==> src/rtl/sram_ctrl_pkg.sv <==
// sram_ctrl_pkg: shared widths and state/grant encodings for the array_4 SRAM front-end
package sram_ctrl_pkg;
    localparam int ADDR_W = 8;
    localparam int DATA_W = 8;
    localparam int MASK_W = 4;

    typedef enum logic [1:0] {S_IDLE, S_INIT, S_RUN} state_t;
    typedef enum logic [1:0] {GNT_NONE, GNT_WR, GNT_RD} grant_t;
endpackage

==> src/rtl/sram_resp_fifo.sv <==
// sram_resp_fifo: circular read-response buffer whose depth need not be a power of two
module sram_resp_fifo
    import sram_ctrl_pkg::*;
#(
    parameter int DEPTH = 3
) (
    input  logic                       clock,
    input  logic                       reset_n,
    input  logic                       push,
    input  logic                       pop,
    input  logic [DATA_W-1:0]          din,
    output logic [DATA_W-1:0]          dout,
    output logic [$clog2(DEPTH+1)-1:0] count,
    output logic                       empty
);
    localparam int CW = $clog2(DEPTH + 1);
    localparam int PW = DEPTH > 1 ? $clog2(DEPTH) : 1;

    logic [DATA_W-1:0] slots [DEPTH];
    logic [PW-1:0]     wr_ptr, rd_ptr;

    function automatic logic [PW-1:0] next_ptr(input logic [PW-1:0] p);
        return (p == PW'(DEPTH - 1)) ? '0 : p + 1'b1;
    endfunction

    assign dout  = slots[rd_ptr];
    assign empty = count == '0;

    // storage carries no reset; pointers and occupancy alone define validity
    always_ff @(posedge clock)
        if (push) slots[wr_ptr] <= din;

    // pointer and occupancy tracking
    always_ff @(posedge clock or negedge reset_n)
        if (!reset_n) begin
            wr_ptr <= '0;
            rd_ptr <= '0;
            count  <= '0;
        end else begin
            if (push) wr_ptr <= next_ptr(wr_ptr);
            if (pop) rd_ptr <= next_ptr(rd_ptr);
            count <= count + CW'(push) - CW'(pop);
        end

    // the upstream credit check must make a push into a full buffer impossible
    assert property (@(posedge clock) disable iff (!reset_n) !(push && !pop && count == CW'(DEPTH)));
endmodule

==> src/rtl/array_4_port_ctrl.sv <==
// array_4_port_ctrl: arbitrating front-end for the single-port, lane-masked array_4_ext SRAM macro
module array_4_port_ctrl
    import sram_ctrl_pkg::*;
#(
    parameter int RESP_DEPTH = 3,
    parameter bit INIT_ZERO  = 1'b1
) (
    input  logic              clock,
    input  logic              reset_n,
    input  logic              wr_valid,
    output logic              wr_ready,
    input  logic [ADDR_W-1:0] wr_addr,
    input  logic [DATA_W-1:0] wr_data,
    input  logic [MASK_W-1:0] wr_mask,
    input  logic              rd_valid,
    output logic              rd_ready,
    input  logic [ADDR_W-1:0] rd_addr,
    output logic              resp_valid,
    input  logic              resp_ready,
    output logic [DATA_W-1:0] resp_data,
    output logic              init_done,
    output logic [ADDR_W-1:0] mem_addr,
    output logic              mem_en,
    output logic              mem_wmode,
    output logic [MASK_W-1:0] mem_wmask,
    output logic [DATA_W-1:0] mem_wdata,
    input  logic [DATA_W-1:0] mem_rdata
);
    localparam int CW = $clog2(RESP_DEPTH + 1);

    state_t            state;
    grant_t            grant;
    logic [ADDR_W-1:0] cnt;
    logic [CW-1:0]     count;
    logic              inflight, rr_last_rd, rd_elig, filling, empty;

    // credit check on registered occupancy, then round-robin when both sides contend
    always_comb begin
        rd_elig = (32'(count) + 32'(inflight)) < 32'(RESP_DEPTH);
        grant   = GNT_NONE;
        if (state == S_RUN) begin
            if (wr_valid && rd_valid && rd_elig) grant = rr_last_rd ? GNT_WR : GNT_RD;
            else if (wr_valid) grant = GNT_WR;
            else if (rd_valid && rd_elig) grant = GNT_RD;
        end
    end

    // macro port drive: the zero-fill owns the port during init, otherwise the granted request
    always_comb begin
        filling   = state == S_INIT;
        wr_ready  = grant == GNT_WR;
        rd_ready  = grant == GNT_RD;
        mem_en    = filling | wr_ready | rd_ready;
        mem_wmode = filling | wr_ready;
        mem_addr  = filling ? cnt : wr_ready ? wr_addr : rd_ready ? rd_addr : '0;
        mem_wmask = filling ? '1 : wr_ready ? wr_mask : '0;
        mem_wdata = wr_ready ? wr_data : '0;
    end

    // sequencing FSM with fill counter, read-latency tracking and arbitration history
    always_ff @(posedge clock or negedge reset_n)
        if (!reset_n) begin
            state      <= S_IDLE;
            cnt        <= '0;
            init_done  <= 1'b0;
            inflight   <= 1'b0;
            rr_last_rd <= 1'b0;
        end else begin
            inflight <= grant == GNT_RD;
            if (grant != GNT_NONE) rr_last_rd <= grant == GNT_RD;
            case (state)
                S_IDLE: begin
                    state     <= INIT_ZERO ? S_INIT : S_RUN;
                    init_done <= !INIT_ZERO;
                end
                S_INIT: begin
                    cnt <= cnt + 1'b1;
                    if (cnt == '1) begin
                        state     <= S_RUN;
                        init_done <= 1'b1;
                    end
                end
                default: ;
            endcase
        end

    assign resp_valid = !empty;

    sram_resp_fifo #(.DEPTH(RESP_DEPTH)) u_fifo (
        .clock   (clock),
        .reset_n (reset_n),
        .push    (inflight),
        .pop     (resp_valid && resp_ready),
        .din     (mem_rdata),
        .dout    (resp_data),
        .count   (count),
        .empty   (empty)
    );
endmodule

==> config.mk <==
export PLATFORM = asap7
export DESIGN_NAME = array_4_port_ctrl
export DESIGN_NICKNAME = d
export VERILOG_FILES = /design/src/rtl/sram_ctrl_pkg.sv /design/src/rtl/sram_resp_fifo.sv /design/src/rtl/array_4_port_ctrl.sv
export SDC_FILE = /design/constraint.sdc
export NUM_CORES = 1
export LEC_CHECK = 0
export BUFFER_PORTS_ARGS = -buffer_cell BUFx4_ASAP7_75t_R
export CORE_UTILIZATION = 35
export CORNER = TC
export CTS_CLUSTER_SIZE = 16
export DETAILED_ROUTE_END_ITERATION = 12
export REMOVE_ABC_BUFFERS = 1
export SYNTH_ARGS = -nofsm -noshare
export SYNTH_HDL_FRONTEND = slang
export SYNTH_SLANG_ARGS = --single-unit
==> constraint.sdc <==
# times in ps, capacitances in fF
create_clock -name clock -period 240 [get_ports clock]
set_input_delay 24 -clock clock [delete_from_list [all_inputs] [get_ports clock]]
set_output_delay 24 -clock clock [all_outputs]
set_load 0.5 [all_outputs]
======== Yosys cells after proc, flatten, opt, wreduce, memory -nomap -nowiden ========
Memories as Yosys holds them, arrays and structs flattened.
Cells that the tools add are included.
W data, S select, Z words.
word-level totals
  memory bits (writable) .................. 24
  output and inout port bits .............. 34
  bits in registers ....................... 19
  memories kept ........................... 1
  bits of input ports ..................... 41
  word-level logic and storage cells ...... 55
memory list
  name          depth  bits a word  read ports  clocked after Yosys merged registers in  write ports  RTL line              source
  u_fifo.slots  3      8            1           0                                        1            sram_resp_fifo.sv:19  logic [DATA_W-1:0] slots [DEPTH];
cells by class
  mux-type cells .......................... 19
  add/sub/neg operators ................... 6
  equal/unequal tests ..................... 8
  bitwise gates (word level) .............. 2
  reductions and logical operators ........ 10
  order comparisons ....................... 1
operator list
  operator               count
  $mux W8                4
  $mux W2                8
  $add A8 B1 Y8 const B  1
  $eq A2 B2 Y1 const B   4
  $eq A8 B8 Y1 const B   1
  $mux W4                2
  $add A2 B1 Y2 const B  2
  $eq A2 B1 Y1 const B   2
  $logic_and A1 B1 Y1    4
  $logic_not A2 Y1       2
  $pmux W2 S2            1
  $reduce_bool A2 Y1     2
  $add A2 B1 Y3          1
  $lt A3 B2 Y1 const B   1
  $mux W1                3
  $add A2 B1 Y2          1
  $ne A2 B1 Y1 const B   1
  $or A1 B1 Y1           2
  $pmux W1 S2            1
  $reduce_and A2 Y1      1
  $sub A2 B1 Y2          1
  $logic_not A1 Y1       1

======== Longest topological paths before layout ========
Gate-level depths: netlist of the first run.
  word-level depth ........................ 11
  mapped depth ............................ 7

======== By module ========
A second synthesis of the first run with hierarchy kept.
second synthesis, totals
  cells, all modules ...................... 240
  area, all modules ....................... 31.872 sq um
by module, submodules not included
  module             seq. area each (sq um)  times used  cells each  area each (sq um)
  sram_resp_fifo     9.273                   1           158         20.354
  array_4_port_ctrl  4.549                   1           82          11.518

======== Worst setup path before layout of the first run ========
Ideal clock, no wire load.
  path type ............................... flip-flop to flip-flop
  start ................................... register cnt[2]
  end ..................................... register init_done
  period minus slack after synthesis ...... 254.8 ps
  arrival ................................. 226.7 ps
  buffers on the path ..................... 0
  library setup time ...................... 28.0 ps
  path slack .............................. -14.8 ps
  cell stages (with the launch flop) ...... 5
  cell sequence ........................... DFFASRHQNx1 OR2x2 OR5x1 OR5x1 NAND2x1
between the ends
  word-level cells in the longest chain between the ends .. 3
RTL lines
  element                             RTL line                 source
  start, declared                     array_4_port_ctrl.sv:33  logic [ADDR_W-1:0] cnt;
  start signal, assigned              array_4_port_ctrl.sv:77  cnt <= cnt + 1'b1;
  $eq A8 B8 Y1                        array_4_port_ctrl.sv:78  if (cnt == '1) begin
  $ne A2 B1 Y1 (no source line)       -
  $reduce_and A2 Y1 (no source line)  -
  end signal, assigned                array_4_port_ctrl.sv:74  init_done <= !INIT_ZERO;
  end, declared                       array_4_port_ctrl.sv:21  output logic init_done,
Every way passes these cells.
A chain may end at the register's enable or synchronous reset.

======== Worst setup path in the final report of the first run ========
  start ................................... register u_fifo.count[0]
  end ..................................... output mem_addr[5]
between the ends
  word-level cells in the longest chain between the ends .. 11
  elaborated cells on any way between the ends .. 13
  classes of those cells .................. add/sub (1); order compare (1); eq/ne (2); mux (7); reduce/logical (2)
RTL lines
  element                    RTL line                 source
  start, declared            sram_resp_fifo.sv:13     output logic [$clog2(DEPTH+1)-1:0] count,
  start signal, assigned     sram_resp_fifo.sv:42     count <= count + CW'(push) - CW'(pop);
  $add A2 B1 Y3 (*)          array_4_port_ctrl.sv:39  rd_elig = (32'(count) + 32'(inflight)) < 32'(RESP_DEPTH);
  $lt A3 B2 Y1 (*)           array_4_port_ctrl.sv:39
  $logic_and A1 B1 Y1        array_4_port_ctrl.sv:44  else if (rd_valid && rd_elig) grant = GNT_RD;
  $mux W2                    array_4_port_ctrl.sv:44
  $mux W2                    array_4_port_ctrl.sv:43  else if (wr_valid) grant = GNT_WR;
  $mux W2 (*)                array_4_port_ctrl.sv:42  if (wr_valid && rd_valid && rd_elig) grant = rr_last_rd ? GNT_WR : GNT_RD;
  $mux W2 (*)                array_4_port_ctrl.sv:41  if (state == S_RUN) begin
  $eq A2 B2 Y1               array_4_port_ctrl.sv:52  rd_ready = grant == GNT_RD;
  $mux W8                    array_4_port_ctrl.sv:55  mem_addr = filling ? cnt : wr_ready ? wr_addr : rd_ready ? rd_addr : '0;
  $mux W8 (*) (2 in series)  array_4_port_ctrl.sv:55
  end, declared              array_4_port_ctrl.sv:22  output logic [ADDR_W-1:0] mem_addr,
Every way passes the cells marked *; elsewhere a longest branch is shown, timed or not.

==> results of run 1 <==
## logic make-up after synthesis
logic type / after synthesis / synth area share [%]
simple gates: 79 / 22.95
compound gates: 68 / 22.29
flops: 42 / 44.22
buf+inv: 29 / 6.250
xor+xnor: 8 / 4.151
other cells: 1 / 0.1399
## cells in the final DEF (no fill, tap or decap), drive strengths merged
| cell type | synthesis | layout |
|---|---|---|
| BUF | 16 | 116 |
| AO21 | 42 | 42 |
| NOR2 | 37 | 37 |
| DFFHQN | 24 | 24 |
| DFFASRHQN | 18 | 18 |
| TIEHI | 1 | 18 |
| INV | 13 | 15 |
| AND3 | 13 | 13 |
| AND2 | 10 | 10 |
| AOI21 | 9 | 9 |
| OA21 | 5 | 6 |
| AO221 | 5 | 5 |
| OR3 | 4 | 4 |
| XOR2 | 4 | 4 |
| XNOR2 | 4 | 4 |
| NAND2 | 4 | 4 |
| OR4 | 3 | 3 |
| OAI21 | 3 | 3 |
| OR2 | 3 | 3 |
| NAND3 | 2 | 2 |
| AO222 | 2 | 2 |
| OR5 | 2 | 2 |
| OA211 | 1 | 1 |
| AND4 | 1 | 1 |
| AO32 | 1 | 1 |
## synth_stat cells
cell type / count
AND2x2: 10
NAND3x1: 2
OR2x2: 3
AOI21x1: 9
AND4x1: 1
INVx3: 1
AO222x2: 2
AND3x1: 13
AO21x1: 42
OA21x2: 5
OR3x1: 4
AO32x1: 1
OAI21x1: 3
BUFx3: 10
OR4x1: 3
AO221x2: 5
OR5x1: 2
XOR2x2: 4
BUFx2: 5
INVx1: 12
NAND2x1: 4
XNOR2x1: 1
TIEHIx1: 1
OA211x2: 1
DFFASRHQNx1: 18
BUFx4f: 1
DFFHQNx1: 24
NOR2x1: 37
XNOR2x2: 3
## final timing paths
check,slack [ps],cells after the start,endpoint
max,-57,5,mem_addr[5]
min,9,3,cnt[7]
max in group asynchronous,205,3,cnt[0]
max reg2reg,8,4,cnt[6]
min reg2reg,66,2,u_fifo.slots[0][1]
min in group clock,9,3,u_fifo.slots[1][4]
## power by group through the flow
stage	Sequential [mW]	Clock (mW)	Combinational (mW)
floorplan	0.195	0	0.0370
global placement	0.186	0	0.0958
detailed placement	0.186	0	0.0961
CTS	0.179	0.101	0.115
global route	0.179	0.107	0.120
finish	0.179	0.0989	0.114
## layer usage
metal	share of wire, %	GRT usage [%]	vias to the layer above
M1	-	-	990
M3	47	11.71	122
M4	4.6	1.292	75
M6	0	0	0
M2	38	13.19	1277
M5	10	4.478	0
M7	0	0	-
## stage by stage
| step | std cells | setup WS (ps) | utilization (%) |
|---|---|---|---|
| floorplan | 228 | -14.76 | - |
| global placement | 388 | 0.3318 | 48.68 |
| detailed placement | 388 | -1.853 | 48.68 |
| CTS | 413 | -57.57 | 52.35 |
| global route | 415 | -66.14 | 52.70 |
| finish | 415 | -56.79 | 52.70 |
## cell type report
| type | count | area (sq um) | share of cell area [%] |
|---|---|---|---|
| flip-flops and latches | 42 | 13.82 | 30.40 |
| clock inverters | 2 | 0.1166 | 0.2566 |
| inverters | 13 | 0.6124 | 1.347 |
| well taps | 68 | 1.983 | 4.362 |
| tie cells | 18 | 0.7873 | 1.732 |
| repair buffers | 110 | 11.58 | 25.47 |
| multi-input cells | 156 | 16.08 | 35.38 |
| clock buffers | 6 | 0.4811 | 1.058 |
## worst register-to-register path, stage delays in order, from the launching register on
cell,delay (ps)
DFFASRHQNx1,67
OR2x2,28
OR5x1,53
OR3x1,39
XOR2x2,35
## flip-flops by register name, indices dropped and copies added, names as in the netlist
name,cells
u_fifo.slots,24
cnt,8
u_fifo.count,2
u_fifo.rd_ptr,2
u_fifo.wr_ptr,2
inflight,1
init_done,1
rr_last_rd,1
state,1
## timing repair
action                                 CTS  global route
gates resized for setup                 49             4
setup buffers                            4             2
hold buffers                            11             0
pin swaps                               22             6
endpoints found under the hold margin   42             0
cloned                                   2             0
setup endpoints to repair               32            34
==> out/summary.txt, run 1 <==
Startpoint types: flop
Sw power: 0.1152 mW
Gr usage total: 6.213%
Crit-path slowest cell: DFFASRHQNx1
Max frequency: 3369 MHz
Synth Cell Area: 31.26 sq um
CP arrival: 273 ps
Die ar.: 131.1 sq um
Area Growth Syn to Fin: 45.43%
Die width: 11.45 um
Initial drt markers: 59
Worst path required time: 216 ps
CTS tree: done
Wl on M2: 248 um
Max transition margin: 74.72%
Mapped Cells: 227
Outcome: complete, but fails checks
Post-route ant nets: 0
Share of post-route cells with drive strength above 1: 44.67%
Actual slew at the worst max-slew pin: 80.89 ps
Per-cell routed wire length: 1.586 um
FP Rows: 34
CTS buffer count: 5
H-tree levels: 2
Final WS setup: -56.79 ps
CP top delay family: compound AO/OA/AOI/OAI gates
CTS Buffer Depth: 2
GPL Wtd Cong: 0.5309
Leak pwr: 49.04 nW
Total of max-cap violations: 0
Maximum vdd drop: 0.002642 V
Sw frac: 29.42%
Flop pwr share: 45.8%
Setup Skew: 5.328 ps
Average size of a mapped cell: 0.1377 sq um
Final Hold Slack: 8.529 ps
Worst setup path category: reg2out
Core box area: 86.26 sq um
First-pass GRT wire length: 1084 um
Die extent in y: 11.45 um
Hpwl dp: 504.2 um
Crit path buf inv count: 1
Nets@finish: 387
Yosys top cell by area: DFFHQNx1
Total power draw: 0.3916 mW
Max-slew violations: 0
Clock period minus worst slack: 296.8 ps
Skew-Pair Late Insertion Delay: 55 ps
Number of synthesized register bits: 42
Endpoints failing setup: 32
GRT overflow: 0
Final-layout fill cell count: 466
Reg2reg start: cnt[2]
Hold crit path type: in2async
Syn. warnings: 1
Clock Power Share: 25.2%
CTS Root Cell: BUFx2
I/O Buffers: 74
CP Launch Point: u_fifo.count[0]
Hold Fails Final Rpt: 0
Starting Density: 36.24%
Remaining DRCs: 0
Final period util: 123.7%
Drt pass-1 iters: 2
Diodes inserted: 0
Crit path capture type: output port
Sink Count: 42
Vias: 2,464
Failing checks: negative setup slack
PwrDens: 8615 nW/um^2
Seq/Total Area, Yosys: 44.22%
Internal cell power: 0.2764 mW
Dominant cells by area after synthesis: DFFHQNx1, DFFASRHQNx1, AO21x1
Vias in the first global route: 2,456
Power share of the combinational group: 29.0%
M3 Routed Length: 310 um
Setup Total Neg Slack: -1211 ps
WL final: 658 um
Clock slew seen by the registers of the worst setup and hold paths: 39 ps
Top-level I/O count: 75
Crit-path max cell delay: 66 ps
RSZ-0062 raised after global routing: yes
Final instance area: 45.46 sq um
Worst path cell trace: AO21x1 -> AND4x1 -> OA21x2 -> AO221x2 -> BUFx6f
Placed cell area: 41.99 sq um
M4 WL: 30 um
Synth cell types: 29
Post-DR vias/cell: 5.937
Largest net degree at the start of global routing: 19
CP max FO: 6
Yosys top cell area share: 22.39%
Note: power is estimated with default switching activity, not from simulation.
==> run 2, diff against run 1 <==
--- a/config.mk
+++ b/config.mk
@@ -6,11 +6,15 @@
 export NUM_CORES = 1
 export LEC_CHECK = 0
 export BUFFER_PORTS_ARGS = -buffer_cell BUFx4_ASAP7_75t_R
+export CELL_PAD_IN_SITES_DETAIL_PLACEMENT = 0
+export CELL_PAD_IN_SITES_GLOBAL_PLACEMENT = 1
 export CORE_UTILIZATION = 35
 export CORNER = TC
 export CTS_CLUSTER_SIZE = 16
 export DETAILED_ROUTE_END_ITERATION = 12
+export PLACE_DENSITY_LB_ADDON = 0.1
 export REMOVE_ABC_BUFFERS = 1
+export SETUP_SLACK_MARGIN = 50.0
 export SYNTH_ARGS = -nofsm -noshare
 export SYNTH_HDL_FRONTEND = slang
 export SYNTH_SLANG_ARGS = --single-unit
==> constraint.sdc (replaced) <==
# times in ps, capacitances in fF
create_clock -name clock -period 330 [get_ports clock]
set_input_delay 33 -clock clock [delete_from_list [all_inputs] [get_ports clock]]
set_output_delay 33 -clock clock [all_outputs]
set_load 0.5 [all_outputs]
==> out/summary.txt, run 2 (synthesis results as in run 1) <==
Die width: 11.45 um (unchanged)
Top-level I/O count: 75 (unchanged)
Maximum vdd drop: 0.002102 V (-20%)
H-tree levels: 2 (unchanged)
Endpoints failing setup: 0 (-100%)
Largest net degree at the start of global routing: 19 (unchanged)
Wl on M2: 258 um (+4.0%)
GPL Wtd Cong: 0.5319 (+0.19%)
Most frequent cells in the layout: BUFx4, AO21x1, NOR2x1
Die extent in y: 11.45 um (unchanged)
Setup Skew: 7.394 ps (+2.066 ps)
Gr usage total: 6.150% (-0.063 points)
Skew-Pair Late Insertion Delay: 56 ps (about the same)
Register bank with the most flops: u_fifo.slots
Total of max-cap violations: 0 (unchanged)
Max-slew violations: 0 (unchanged)
Max frequency: 3139 MHz
Worst path required time: 297 ps (+81 ps)
Post-route ant nets: 0 (unchanged)
Leak pwr: 46.09 nW (-6.0%)
Actual slew at the worst max-slew pin: 80.98 ps (+0.09087 ps)
CTS Root Cell: BUFx2
CTS Buffer Depth: 2 (unchanged)
Clock period minus worst slack: 318.5 ps
Most common cell after layout, fill and taps aside: BUFx4
Worst path cell trace: AO21x1 -> AND4x1 -> OA21x2 -> AO221x2 -> BUFx4f
CTS buffer count: 5 (unchanged)
Final std cells w/o fill: 405 (-2.4%)
Hold crit path type: in2reg
Hold Fails Final Rpt: 0 (unchanged)
PwrDens: 6442 nW/um^2 (-25%)
CP arrival: 286 ps (+13 ps)
Largest registers: u_fifo.slots x24, cnt x8
Cell count after placement: 378 (-2.6%)
Initial drt markers: 68 (+15%)
CTS tree: done
Crit-path slowest cell: DFFASRHQNx1
Clock slew seen by the registers of the worst setup and hold paths: 43 ps (+4 ps)
RSZ-0062 raised after global routing: yes
Clock Power Share: 25.9% (+0.7 points)
Nets@finish: 377 (-2.6%)
Per-cell routed wire length: 1.612 um (+1.7%)
Starting Density: 36.24% (unchanged)
Post-DR vias/cell: 5.923 (-0.23%)
Outcome: finished clean
Vias in the first global route: 2,270 (-7.6%)
Top Layer Used: M5
Max FFs per register: 24 (unchanged)
Die ar.: 131.1 sq um (unchanged)
M3 Routed Length: 299 um (-3.5%)
Setup Total Neg Slack: 0 ps (+1211 ps)
Vias: 2,399 (-2.6%)
First-pass GRT wire length: 1056 um (-2.6%)
Max transition margin: 74.69% (about the same)
Remaining DRCs: 0 (unchanged)
GRT overflow: 0 (unchanged)
Flop pwr share: 45.8% (about the same)
Hpwl dp: 483.6 um (-4.1%)
Drt pass-1 iters: 3 (+1)
Final-layout fill cell count: 498 (+6.9%)
Internal cell power: 0.2024 mW (-27%)
Crit-path max cell delay: 76 ps (+10 ps)
Power share of the combinational group: 28.4% (-0.6 points)
Startpoint types: flop
Sw frac: 29.00% (-0.42 points)
CP max FO: 6 (unchanged)
Sink Count: 42 (unchanged)
M4 WL: 35 um (+17%)
Sw power: 0.08270 mW (-28%)
WL final: 653 um (-0.76%)
Area Growth Syn to Fin: 41.60%
Crit path capture type: output port
Final period util: 96.53%
Diodes inserted: 0 (unchanged)
Core box area: 86.26 sq um (unchanged)
I/O Buffers: 74 (unchanged)
Share of post-route cells with drive strength above 1: 42.73% (-1.9 points)
FP Rows: 34 (unchanged)
Worst setup path category: reg2out
## run 2: final timing paths
| path | start | to | slack (ps) | depth (start not counted) |
|---|---|---|---|---|
| max | u_fifo.count[0] | mem_addr[4] | 11 | 5 |
| min | resp_ready | u_fifo.rd_ptr[1] | 12 | 3 |
| max reg2reg | cnt[0] | cnt[6] | 67 | 4 |
| min reg2reg | u_fifo.slots[0][1] | u_fifo.slots[0][1] | 66 | 2 |
| max in group asynchronous | reset_n | state[0] | 285 | 3 |
| min in group asynchronous | reset_n | u_fifo.wr_ptr[0] | 16 | 3 |
## run 2: power by group through the flow
stage | sequential [mW] | clock [mW] | combinational, mW
finish | 0.131 | 0.0737 | 0.0809
detailed placement | 0.135 | 0 | 0.0675
CTS | 0.131 | 0.0753 | 0.0713
global placement | 0.135 | 0 | 0.0677
global route | 0.131 | 0.0798 | 0.0854
floorplan | 0.142 | 0 | 0.0269
## run 2: per-layer routing
metal / track usage [%] / vias up
M1: - / 971
M2: 13.67 / 1240
M3: 11.53 / 118
M4: 1.653 / 70
M5: 3.451 / 0
M6: 0 / 0
M7: 0 / -
## run 2: through the flow
step	util [%]	worst slack, ps	power, mW	instance area [sq um]	hold slack [ps]
global route	51.32	1.313	0.2958	44.26	10.58
CTS	50.03	4.186	0.2771	43.16	1.171
finish	51.32	11.46	0.2852	44.26	12.19
floorplan	-	69.56	0.1689	30.65	11.84
global placement	47.40	55.42	0.2031	40.88	43.06
detailed placement	47.40	52.54	0.2030	40.88	43.00
## run 2: repair_timing
action | in CTS | in global routing
pin swaps | 17 | 1
endpoints found under the hold margin | 26 | 13
hold buffers | 5 | 5
setup buffers | 5 | 2
resized for setup | 32 | 14
gates cloned | 2 | 0
endpoints found under the setup margin | 32 | 32
## run 2: area by class of cell
cell class,instances,area [sq um],share of cell area (%)
Multi-Input combinational cell,156,16.01,36.17
Sequential cell,42,13.82,31.23
Inverter,13,0.6269,1.416
Timing Repair Buffer,100,10.41,23.52
Tie cell,18,0.7873,1.779
Clock inverter,1,0.07290,0.1647
Clock buffer,7,0.5540,1.252
Tap cell,68,1.983,4.480
## run 2: critical path: cells and delay by family (launching register included)
kind                   cells  cell delay, ps
DFF                        1              76
and+or+nand+nor            1              40
buffers and inverters      1              17
AOI/OAI and AO/OA          3              95
